--- src/rtl/mesm6_pkg.sv ---
// Shared types for the MESM-6 instruction fetch unit: word, half-word and
// word-address types plus the fetch state encoding.
package mesm6_pkg;

  typedef logic [47:0] word_t;
  typedef logic [23:0] insn_t;
  typedef logic [14:0] waddr_t;

  typedef enum logic [1:0] {
    ST_FETCH = 2'd0,
    ST_GAP   = 2'd1,
    ST_LEFT  = 2'd2,
    ST_RIGHT = 2'd3
  } state_t;

  // Word addresses wrap naturally at the top of the 15-bit space.
  function automatic waddr_t waddr_inc(input waddr_t a);
    return a + 15'd1;
  endfunction

endpackage

--- src/rtl/ifetch_buf.sv ---
// Two-entry 48-bit word queue used by ifetch when IFETCH_PREFETCH_EN is
// defined; entry0 is always the word currently being issued.
`ifdef IFETCH_PREFETCH_EN
module ifetch_buf
  import mesm6_pkg::*;
(
  input  logic       clk,
  input  logic       reset_n,
  input  logic       push,
  input  logic       pop,
  input  logic       flush,
  input  word_t      push_data,
  output word_t      head,
  output logic [1:0] count
);

  word_t entry0;
  word_t entry1;

  always_ff @(posedge clk or negedge reset_n) begin
    if (!reset_n) begin
      entry0 <= '0;
      entry1 <= '0;
      count  <= 2'd0;
    end else if (flush) begin
      count <= 2'd0;
    end else begin
      case ({push, pop})
        2'b10: begin
          if (count == 2'd0) entry0 <= push_data;
          else               entry1 <= push_data;
          count <= count + 2'd1;
        end
        2'b01: begin
          entry0 <= entry1;
          count  <= count - 2'd1;
        end
        2'b11: begin
          if (count == 2'd1) begin
            entry0 <= push_data;
          end else begin
            entry0 <= entry1;
            entry1 <= push_data;
          end
        end
        default: ;
      endcase
    end
  end

  assign head = entry0;

endmodule
`endif

--- src/rtl/ifetch.sv ---
// Instruction fetch: reads 48-bit words and issues them as left/right 24-bit
// half-words. Define IFETCH_PREFETCH_EN for a second buffer that prefetches pc+1.
module ifetch
  import mesm6_pkg::*;
#(
  parameter waddr_t RESET_PC = 15'h0000
) (
  input  logic        clk,
  input  logic        reset_n,
  output logic [14:0] o_addr,
  output logic        o_read,
  input  logic [47:0] i_data,
  input  logic        i_done,
  input  logic        i_jump,
  input  logic [14:0] i_jump_addr,
  input  logic        i_jump_right,
  output logic        o_valid,
  output logic [23:0] o_insn,
  output logic [14:0] o_pc,
  output logic        o_right,
  input  logic        i_ready
);

  state_t state;
  waddr_t fetch_addr;
  waddr_t pc;
  logic   entry_right;
  logic   xfer;
  logic   mem_busy;
  logic   have_word;
  word_t  head;

  assign xfer = o_valid & i_ready;

`ifdef IFETCH_PREFETCH_EN
  logic       pf_req;
  logic       word_next;
  logic       buf_push;
  logic       buf_pop;
  logic [1:0] buf_count;

  assign mem_busy  = (state == ST_FETCH) | pf_req;
  assign have_word = (buf_count != 2'd0);
  assign word_next = (buf_count == 2'd2) | (pf_req & i_done);
  assign buf_push  = mem_busy & i_done & ~i_jump;
  assign buf_pop   = (state == ST_RIGHT) & xfer & ~i_jump;

  ifetch_buf u_buf (
    .clk       (clk),
    .reset_n   (reset_n),
    .push      (buf_push),
    .pop       (buf_pop),
    .flush     (i_jump),
    .push_data (i_data),
    .head      (head),
    .count     (buf_count)
  );

  // A prefetch that is still in flight when RIGHT retires becomes the
  // ordinary FETCH, so o_read and o_addr stay continuous across the handover.
  always_ff @(posedge clk or negedge reset_n) begin
    if (!reset_n) begin
      pf_req <= 1'b0;
    end else if (i_jump) begin
      pf_req <= 1'b0;
    end else if (pf_req && (i_done || (state == ST_RIGHT && xfer))) begin
      pf_req <= 1'b0;
    end else if ((state == ST_GAP && have_word && entry_right) ||
                 (state == ST_LEFT && xfer)) begin
      pf_req <= 1'b1;
    end
  end
`else
  word_t word_buf;
  logic  word_valid;

  assign mem_busy  = (state == ST_FETCH);
  assign have_word = word_valid;
  assign head      = word_buf;

  always_ff @(posedge clk or negedge reset_n) begin
    if (!reset_n) begin
      word_buf   <= '0;
      word_valid <= 1'b0;
    end else if (i_jump) begin
      word_valid <= 1'b0;
    end else if (state == ST_FETCH && i_done) begin
      word_buf   <= i_data;
      word_valid <= 1'b1;
    end else if (state == ST_RIGHT && xfer) begin
      word_valid <= 1'b0;
    end
  end
`endif

  // A jump beats every other event; GAP without a buffered word means the
  // redirect target still has to be fetched.
  always_ff @(posedge clk or negedge reset_n) begin
    if (!reset_n) begin
      state       <= ST_FETCH;
      fetch_addr  <= RESET_PC;
      pc          <= RESET_PC;
      entry_right <= 1'b0;
    end else if (i_jump) begin
      state       <= ST_GAP;
      fetch_addr  <= i_jump_addr;
      entry_right <= i_jump_right;
    end else begin
      case (state)
        ST_FETCH: begin
          if (i_done) begin
            state <= ST_GAP;
            pc    <= fetch_addr;
          end
        end
        ST_GAP: begin
          if (!have_word) begin
            state <= ST_FETCH;
          end else if (entry_right) begin
            state       <= ST_RIGHT;
            entry_right <= 1'b0;
`ifdef IFETCH_PREFETCH_EN
            fetch_addr  <= waddr_inc(pc);
`endif
          end else begin
            state <= ST_LEFT;
          end
        end
        ST_LEFT: begin
          if (xfer) begin
            state <= ST_RIGHT;
`ifdef IFETCH_PREFETCH_EN
            fetch_addr <= waddr_inc(pc);
`endif
          end
        end
        ST_RIGHT: begin
          if (xfer) begin
            pc <= waddr_inc(pc);
`ifdef IFETCH_PREFETCH_EN
            state <= word_next ? ST_LEFT : ST_FETCH;
`else
            state      <= ST_FETCH;
            fetch_addr <= waddr_inc(pc);
`endif
          end
        end
        default: state <= ST_FETCH;
      endcase
    end
  end

  // Reset gates the request combinationally so an in-flight read drops at once.
  assign o_read  = reset_n & mem_busy;
  assign o_addr  = fetch_addr;
  assign o_valid = (state == ST_LEFT) | (state == ST_RIGHT);
  assign o_right = (state == ST_RIGHT);
  assign o_pc    = pc;
  assign o_insn  = o_right ? head[23:0] : head[47:24];

endmodule

--- config.mk ---
export PLATFORM = ihp-sg13g2
export DESIGN_NAME = ifetch
export DESIGN_NICKNAME = d
export VERILOG_FILES = /design/src/rtl/mesm6_pkg.sv /design/src/rtl/ifetch_buf.sv /design/src/rtl/ifetch.sv
export SDC_FILE = /design/constraint.sdc
export NUM_CORES = 1
export LEC_CHECK = 0
export BUFFER_PORTS_ARGS = -buffer_cell sg13g2_buf_4
export CAP_MARGIN = 20
export CORE_ASPECT_RATIO = 1.2
export CORE_UTILIZATION = 35
export CTS_BUF_LIST = sg13g2_buf_16
export DETAILED_ROUTE_END_ITERATION = 16
export GPL_TIMING_DRIVEN = 0
export PLACE_DENSITY_LB_ADDON = 0.15
export SLEW_MARGIN = 20
export SYNTH_ARGS = -nofsm -noshare
export SYNTH_HDL_FRONTEND = slang
export SYNTH_SLANG_ARGS = --single-unit
--- constraint.sdc ---
create_clock -name clk -period 1.2 [get_ports clk]
set_clock_uncertainty 0.1 [all_clocks]
set_input_delay 0.12 -clock clk [delete_from_list [all_inputs] [get_ports clk]]
set_output_delay 0.12 -clock clk [all_outputs]
set_load 0.02 [all_outputs]
**Yosys cells after proc, flatten, opt, wreduce, memory -nomap -nowiden**

Index checks and enable logic that the tools add are counted.

- Register bits: 82
- Input bits: 69
- Output and inout port bits: 57
- Word-level logic and storage cells: 52

- Add/subtract/negate cells: 1
- Equality and inequality tests: 8
- Muxes and demuxes: 19
- Bitwise logic cells: 4
- Reduce and logical (&&, ||, !) cells: 14

Operators by type and width:

| cell | count |
|---|---|
| 2-to-1 mux 15 bit | 4 |
| one-hot mux 15 bit (2 select lines) | 1 |
| 2-to-1 mux 24 bit | 1 |
| adder 15 x 1 -> 15 bit (second input constant) | 1 |
| 2-to-1 mux 2 bit | 5 |
| nonzero test 2 bit | 5 |
| one-hot mux 2 bit (4 select lines) | 1 |
| 2-to-1 mux 1 bit | 7 |
| != test 3 bit (second input constant) | 2 |
| AND reduction 2 bit | 3 |
| equality test 2 bit (second input constant) | 2 |
| AND reduction 4 bit | 1 |
| != test 3 x 2 -> 1 bit (second input constant) | 1 |
| AND reduction 3 bit | 1 |
| nonzero test 3 bit | 1 |
| AND 1 bit | 2 |
| equality test 2 x 1 -> 1 bit (second input constant) | 1 |
| logical AND 1 bit | 2 |
| logical NOT 2 bit | 1 |
| != test 2 x 1 -> 1 bit (second input constant) | 1 |
| != test 2 bit (second input constant) | 1 |
| NOT 1 bit | 1 |
| bitwise OR 1 bit | 1 |

**Longest topological paths before layout**

Gate-level depths: netlist (run 1).

- Word-level depth: 7
- Mapped depth: 8
- Depth with buffers taken out: 5

**Worst setup path after synthesis (run 1)**

Ideal clock, no wire load.

- Kind: register -> register
- Start: register pc[0], in the netlist o_pc[0]
- End: register pc[9], in the netlist o_pc[9]
- Library setup time: 138 ps
- Arrival: 1,006 ps
- Data required time: 962 ps
- Slack: -44 ps
- Cell stages (with the launch flop): 6
- Buffers on the path: 1
- Clock period less this slack: 1,244 ps
- Cell sequence: dfrbpq_1 > nand3_1 > buf_4 > or4_1 > a21o_1 > a221oi_1

- Word-level cells in the longest chain between the ends: 3

RTL lines:

| what | RTL line | source |
|---|---|---|
| start: declaration | ifetch.sv:26 | `waddr_t pc;` |
| start signal: assignment | ifetch.sv:113 | `pc <= fetch_addr;` |
| start signal: assignment | ifetch.sv:139 | `pc <= waddr_inc(pc);` |
| adder 15 x 1 -> 15 bit | mesm6_pkg.sv:18 | `return a + 15'd1;` |
| 2-to-1 mux 15 bit | ifetch.sv:138 | `if (xfer) begin` |
| one-hot mux 15 bit (2 select lines) | ifetch.sv:109 | `case (state)` |

No other way between the ends. The select of a mux whose other input is x is not followed.
A chain may end at the register's enable or synchronous reset.

**Final worst setup path (run 1)**

- Start: register state[0]
- End: output port o_insn[15]

- Word-level cells in the longest chain between the ends: 2

RTL lines:

| what | RTL line | source |
|---|---|---|
| start: declaration | ifetch.sv:24 | `state_t state;` |
| start signal: assignment | ifetch.sv:100 | `state <= ST_FETCH;` |
| start signal: assignment | ifetch.sv:105 | `state <= ST_GAP;` |
| start signal: assignment | ifetch.sv:112 | `state <= ST_GAP;` |
| equality test 2 bit | ifetch.sv:157 | `assign o_right = (state == ST_RIGHT);` |
| 2-to-1 mux 24 bit | ifetch.sv:159 | `assign o_insn = o_right ? head[23:0] : head[47:24];` |
| end: declaration | ifetch.sv:18 | `output logic [23:0] o_insn,` |

No other way between the ends.

==> impl_metrics.json, run 1 <==
{
  "fin_setup_tns_ps": -910.2,
  "vdd_ir_drop_max_uv": 8112,
  "vias": 3915,
  "synthesis.nets": 440,
  "drc": 0,
  "dieWidth_um": 168.8,
  "max_stage_delay_ps": 220,
  "switching_share_pct": 22.96,
  "period_needed_ps": 1251,
  "reg2reg_to": "o_pc[10]$_DFFE_PN0P_",
  "grt_max_degree": 17,
  "drt_iter0_markers": 195,
  "dieHeight_um": 195.6,
  "synth_area_mm2": 0.007523,
  "routed_via_density": 5.896,
  "max-clock-path-buffers": 2,
  "ant_nets": 0,
  "first_global_vias": 4094,
  "worstSetupEndpoint": "o_insn[15]",
  "dieArea_mm2": 0.03302,
  "drv_slew": 0,
  "initial_core_util_pct": 35.51,
  "rrSetupSlack_ps": -30,
  "end_kind": "primary output",
  "startpoint_type": "flop",
  "ys_seq_area_share_pct": 53.41,
  "finalWeightedCongestion": 0.5205,
  "syn_to_final_growth_pct": 68.62,
  "relSlewSlack_pct": 89.49,
  "cp.arrival_ps": 1030,
  "clkLatencyLatePin_ps": 210,
  "syn_avg_cell_area_um2": 20.28,
  "path_class": "flop to primary output",
  "period_share_pct": 104.3,
  "syn_inst": 371,
  "post-place-ws_ps": -702.1,
  "stdcell_area_mm2": 0.01268,
  "ioPinCount": 126,
  "nets": 721,
  "cts_tree": "done",
  "finalHoldViolCount": 0,
  "rr_startpoint": "state[1]$_DFFE_PN0P_",
  "comb_power_share_pct": 28.1,
  "portBuffers": 125,
  "cts.sinks": 82,
  "setup_ws_ps": -51.45,
  "grt_pass1_wl_mm": 31.08,
  "n_fill_cell": 1015,
  "r2r_cells": 10,
  "insertedDiodeCount": 0,
  "placed_cell_area_mm2": 0.009602,
  "holdWs_ps": 18.14,
  "critPathSlowestCell": "dfrbpq_2",
  "dr.pass1.iters": 4,
  "startpoint": "state[0]$_DFFE_PN0P_",
  "grt_setup_unrepaired": "yes",
  "p_seq_share_pct": 45.6,
  "ys_warn_count": 1,
  "crit_chain": "nand2_2, buf_8, buf_16, buf_16, mux2_1, buf_8",
  "drv_fanout": 1,
  "cp_num_buf_inv": 4,
  "yosys_register_bits": 82,
  "critPathTopFamily": "buffers and inverters",
  "powerDensity_mw_per_mm2": 903.0,
  "place_inst": 532,
  "p_clk_share_pct": 26.3,
  "finalSetupViolations": 30,
  "drive_gt1_share_pct": 32.98,
  "final_util_pct": 59.88,
  "routed_wl_mm": 20.91,
  "clkTransAtPathRegs_ps": 20,
  "cts_inserted_buffers": 17,
  "crit_fanout": 8,
  "tightest_slew_ps": 263.6,
  "root_buffer": "buf_16",
  "violations": "fanout limit, setup timing",
  "synth_cell_types": 31,
  "hp-class": "primary input to flop",
  "layout.cells.non_filler": 664,
  "fmax_mhz": 799.1,
  "cp.depth": 6,
  "p_leak_nw": 681.1,
  "grt_overflow_total": 0,
  "worstPathRequired_ps": 980,
  "n_tap_cell": 0,
  "hpwl_mm": 14.63,
  "status": "finished, violations left",
  "coreArea_mm2": 0.02118,
  "avgRoutedWirePerCell_um": 31.49,
  "core.rowCount": 42,
  "p_int_mw": 8.824,
  "antenna_found_initial": 0,
  "htreeDepth": 4,
  "cap_violations": 0,
  "p_sw_mw": 2.630,
  "track_usage_pct": 8.533,
  "p_total_mw": 11.45
}
-- synthesized netlist by cell type (all sizes together) --
library cell,number,share of area (%)
a21o,6,1.0
a21oi,6,0.72
a221oi,1,0.19
a22oi,21,3.0
and2,2,0.24
and3,3,0.51
and4,1,0.19
buf,26,4.0
dfrbpq,82,53
inv,13,0.94
mux2,76,18
nand2,22,2.2
nand2b,5,0.60
nand3,23,2.8
nand3b,4,0.68
nand4,6,0.87
nor2,12,1.2
nor2b,12,1.4
nor3,3,0.36
nor4,4,1.0
o21ai,23,2.8
or2,3,0.36
or3,3,0.51
or4,5,0.99
xnor2,9,1.7
-- layer usage --
layer	wire length [µm]	global-route usage [%]	vias to the layer above
Metal1	-	-	1980
Metal2	11110	22.11	1819
Metal3	8903	12.89	114
Metal4	880	0.1087	2
Metal5	12	0	-
-- worst register-to-register path: cells and delay by family (launching register included) --
family | cells | stage delay [ps]
AND/OR/NAND/NOR | 2 | 150
buffers and inverters | 6 | 500
AO/OA/AOI/OAI | 2 | 140
flip-flops | 1 | 200
-- sequential cells by signal (all words and copies together) (netlist names) --
signal	cells
entry_right	1
have_word	1
head	48
o_addr	15
o_pc	15
state	2
-- area by class of cell --
type	instances	area [µm²]	area share [%]
buffer	21	410.1	3.233
clock buffer	17	771.1	6.079
clock inverter	14	76.20	0.6008
inverter	13	76.20	0.6008
multi-input combinational	250	3192	25.16
sequential	82	4030	31.77
timing repair buffer	267	4130	32.56
-- repair_timing --
action / CTS / global route
hold endpoints to repair: 50 / 2
gates resized for setup: 124 / 24
setup endpoints to repair: 102 / 99
hold buffers: 50 / 3
setup buffers: 33 / 25
cloned: 0 / 0
pin swaps: 20 / 17
-- power groups by stage --
stage,registers (mW),clock network (mW),logic [mW]
floorplan,5.27,0,1.18
global placement,5.23,0,2.37
detailed placement,5.25,0,2.44
CTS,5.21,3.07,3.15
global route,5.29,3.18,3.44
finish,5.22,3.02,3.22
-- placed cells by master (no fill, tap or decap), types with 2 or more instances in the layout --
cell           instances
or3_1                  3
nand3b_1               4
inv_1                 26
dfrbpq_1              75
nand3_1               23
dfrbpq_2               7
buf_8                 42
buf_2                 11
nor4_2                 4
o21ai_1               23
nor2_1                10
nand2b_1               5
a21o_1                 6
buf_16                29
dlygate4sd3_1         53
nor2b_1               11
and3_1                 2
buf_1                 59
buf_4                111
xnor2_1                9
a21oi_1                6
nand2_1               16
or4_1                  4
nor3_2                 2
mux2_1                76
a22oi_1               21
or2_1                  3
nor2_2                 2
nand4_1                6
nand2_2                6
-- worst min-delay path by stage --
| stage | startpoint | to | slack (ps) | cells after the start |
|---|---|---|---|---|
| global placement | entry_right$_DFFE_PN0P_ | entry_right$_DFFE_PN0P_ | 190 | 2 |
| detailed placement | i_jump_right | entry_right$_DFFE_PN0P_ | 190 | 3 |
| floorplan | reset_n | entry_right$_DFFE_PN0P_ | 120 | 0 |
| global route | i_data[3] | head[3]$_DFFE_PN0P_ | 20 | 2 |
| CTS | i_data[11] | head[11]$_DFFE_PN0P_ | 0.3 | 2 |
| finish | i_data[3] | head[3]$_DFFE_PN0P_ | 20 | 2 |
-- cell families (layout without fill, tap and decap cells) --
group / Yosys count / after routing / synth area share, %
and+or+nand+nor: 108 / 108 / 13.87
DFF: 82 / 82 / 53.41
muxes: 76 / 76 / 18.33
AOI/OAI and AO/OA: 57 / 57 / 7.733
buffers and inverters: 39 / 332 / 4.921
xor gates and xnor gates: 9 / 9 / 1.737
Power figures use the tool's default switching activity.
==> run 2, diff against run 1 <==
--- a/config.mk
+++ b/config.mk
@@ -5,13 +5,13 @@
 export SDC_FILE = /design/constraint.sdc
 export NUM_CORES = 1
 export LEC_CHECK = 0
-export BUFFER_PORTS_ARGS = -buffer_cell sg13g2_buf_4
+export BUFFER_PORTS_ARGS = -buffer_cell sg13g2_buf_2
 export CAP_MARGIN = 20
 export CORE_ASPECT_RATIO = 1.2
 export CORE_UTILIZATION = 35
 export CTS_BUF_LIST = sg13g2_buf_16
 export DETAILED_ROUTE_END_ITERATION = 16
-export GPL_TIMING_DRIVEN = 0
+export GPL_TIMING_DRIVEN = 1
 export PLACE_DENSITY_LB_ADDON = 0.15
 export SLEW_MARGIN = 20
 export SYNTH_ARGS = -nofsm -noshare
==> run 2 against run 1 <==
Effect of this change: the run ends with fanout limit unresolved; sequential share of layout area is 4.4 points higher; clock power hardly changed; core utilization is 7.3 points lower; non-clock buffer count is 19 lower; cell count is 2.9% lower; worst setup slack better by 85 ps; flip-flop and latch count stayed put; worst hold slack worse by 5.5 ps; critical path depth is 1 lower; fmax is 7.3% higher; sequential power is 2% lower; combinational power is 19% lower; critical path type unchanged.
==> impl_metrics.json, run 2 (synthesis gave the netlist of run 1 again) <==
{
  "clkLatencyLatePin_ps": 210,
  "dieWidth_um": 168.8,
  "clkTransAtPathRegs_ps": 30,
  "period_share_pct": 97.18,
  "grt_overflow_total": 0,
  "grt_max_degree": 17,
  "dr.pass1.iters": 4,
  "finalWeightedCongestion": 0.5259,
  "hp-class": "primary input to flop",
  "p_sw_mw": 2.480,
  "startpoint_type": "flop",
  "cts_tree": "done",
  "drv_fanout": 1,
  "final_util_pct": 52.57,
  "routed_via_density": 5.788,
  "drc": 0,
  "max-clock-path-buffers": 2,
  "antenna_found_initial": 0,
  "grt_setup_unrepaired": "yes",
  "p_clk_share_pct": 28.0,
  "final_common_cell": "buf_2",
  "nets": 702,
  "dieHeight_um": 195.6,
  "dieArea_mm2": 0.03302,
  "ant_nets": 0,
  "routed_wl_mm": 17.88,
  "end_kind": "primary output",
  "p_int_mw": 8.255,
  "hpwl_mm": 13.58,
  "drive_gt1_share_pct": 30.23,
  "cts_inserted_buffers": 17,
  "n_fill_cell": 1158,
  "status": "finished, violations left",
  "dr_wl_metal3_mm": 8.004,
  "n_tap_cell": 0,
  "holdWs_ps": 12.61,
  "grt_pass1_wl_mm": 27.37,
  "cp.arrival_ps": 950,
  "dr_wl_metal4_um": 318,
  "switching_share_pct": 23.10,
  "worstPathRequired_ps": 980,
  "finalHoldViolCount": 0,
  "path_class": "flop to primary output",
  "drv_slew": 0,
  "violations": "fanout limit",
  "avgRoutedWirePerCell_um": 27.71,
  "top_layer_used": "Metal4",
  "p_leak_nw": 728.2,
  "first_global_vias": 4032,
  "cap_violations": 0,
  "root_buffer": "buf_16",
  "fin_setup_tns_ps": 0,
  "portBuffers": 125,
  "powerDensity_mw_per_mm2": 964.0,
  "p_seq_share_pct": 47.6,
  "placed_cell_area_mm2": 0.009145,
  "finalSetupViolations": 0,
  "cts.sinks": 82,
  "layout_common_cells": "134 x buf_2, 76 x mux2_1, 75 x dfrbpq_1, 55 x buf_1, 52 x dlygate4sd3_1",
  "fmax_mhz": 857.5,
  "comb_power_share_pct": 24.3,
  "insertedDiodeCount": 0,
  "largest_reg_flops": 48,
  "tightest_slew_ps": 231.1,
  "track_usage_pct": 7.327,
  "initial_core_util_pct": 35.51,
  "drt_iter0_markers": 175,
  "relSlewSlack_pct": 90.78,
  "vias": 3733,
  "crit_fanout": 6,
  "vdd_ir_drop_max_uv": 8652,
  "core.rowCount": 42,
  "period_needed_ps": 1166,
  "htreeDepth": 4,
  "syn_to_final_growth_pct": 48.05,
  "wl_metal2_mm": 9.553,
  "ioPinCount": 126,
  "stdcell_area_mm2": 0.01114,
  "coreArea_mm2": 0.02118
}
-- run 2: final timing paths --
| check | start | to | slack (ps) | cells after the start |
|---|---|---|---|---|
| setup / recovery | state[1]$_DFFE_PN0P_ | o_insn[18] | 30 | 5 |
| hold / removal | i_data[7] | head[7]$_DFFE_PN0P_ | 10 | 2 |
| setup reg to reg | o_pc[2]$_DFFE_PN0P_ | o_pc[8]$_DFFE_PN0P_ | 50 | 6 |
| hold reg to reg | entry_right$_DFFE_PN0P_ | entry_right$_DFFE_PN0P_ | 200 | 2 |
| max in group asynchronous | reset_n | o_pc[13]$_DFFE_PN0P_ | 600 | 3 |
| min in group asynchronous | reset_n | head[42]$_DFFE_PN0P_ | 120 | 2 |
-- run 2: routing by layer --
metal / up-vias / GRT usage, %
Metal1: 1944 / -
Metal2: 1743 / 18.12
Metal3: 46 / 11.67
Metal4: 0 / 0.1766
Metal5: - / 0
-- run 2: what timing repair did --
item	CTS	global route
pin swaps	1	7
endpoints found under the setup margin	25	63
hold endpoints to repair	52	0
resized for setup	8	19
hold buffers	52	0
setup buffers	2	9
-- run 2: stage by stage --
stage,power (mW),setup WS (ps),std cells
2_1_floorplan,6.448,7.929,371
5_1_grt,11.18,-41.11,645
3_5_place_dp,7.453,4.593,551
4_1_cts,10.64,-2.561,636
3_3_place_gp,7.417,12.06,551
6_report,10.74,33.80,645
-- run 2: critical path, stage by stage (launching register included) --
cell and delay [ps]:
dfrbpq_2 200, nand2_2 80, buf_8 100, buf_2 90, mux2_1 150, buf_2 100
-- run 2: power groups by stage --
| stage | Combinational, mW | Sequential (mW) | Clock, mW |
|---|---|---|---|
| after global routing | 2.84 | 5.19 | 3.16 |
| after detailed placement | 2.32 | 5.13 | 0 |
| final | 2.61 | 5.11 | 3.01 |
| after CTS | 2.47 | 5.11 | 3.06 |
| after global placement | 2.30 | 5.12 | 0 |
| after floorplan | 1.18 | 5.27 | 0 |
-- run 2: cell type report --
class                   instances  area [µm²]  area share [%]
clock buffers                  17       771.1           6.924
flip-flops and latches         82        4030           36.18
multi-input cells             250        3155           28.33
clock inverters                14       76.20          0.6843
repair buffers                269        3034           27.24
inverters                      13       70.76          0.6354
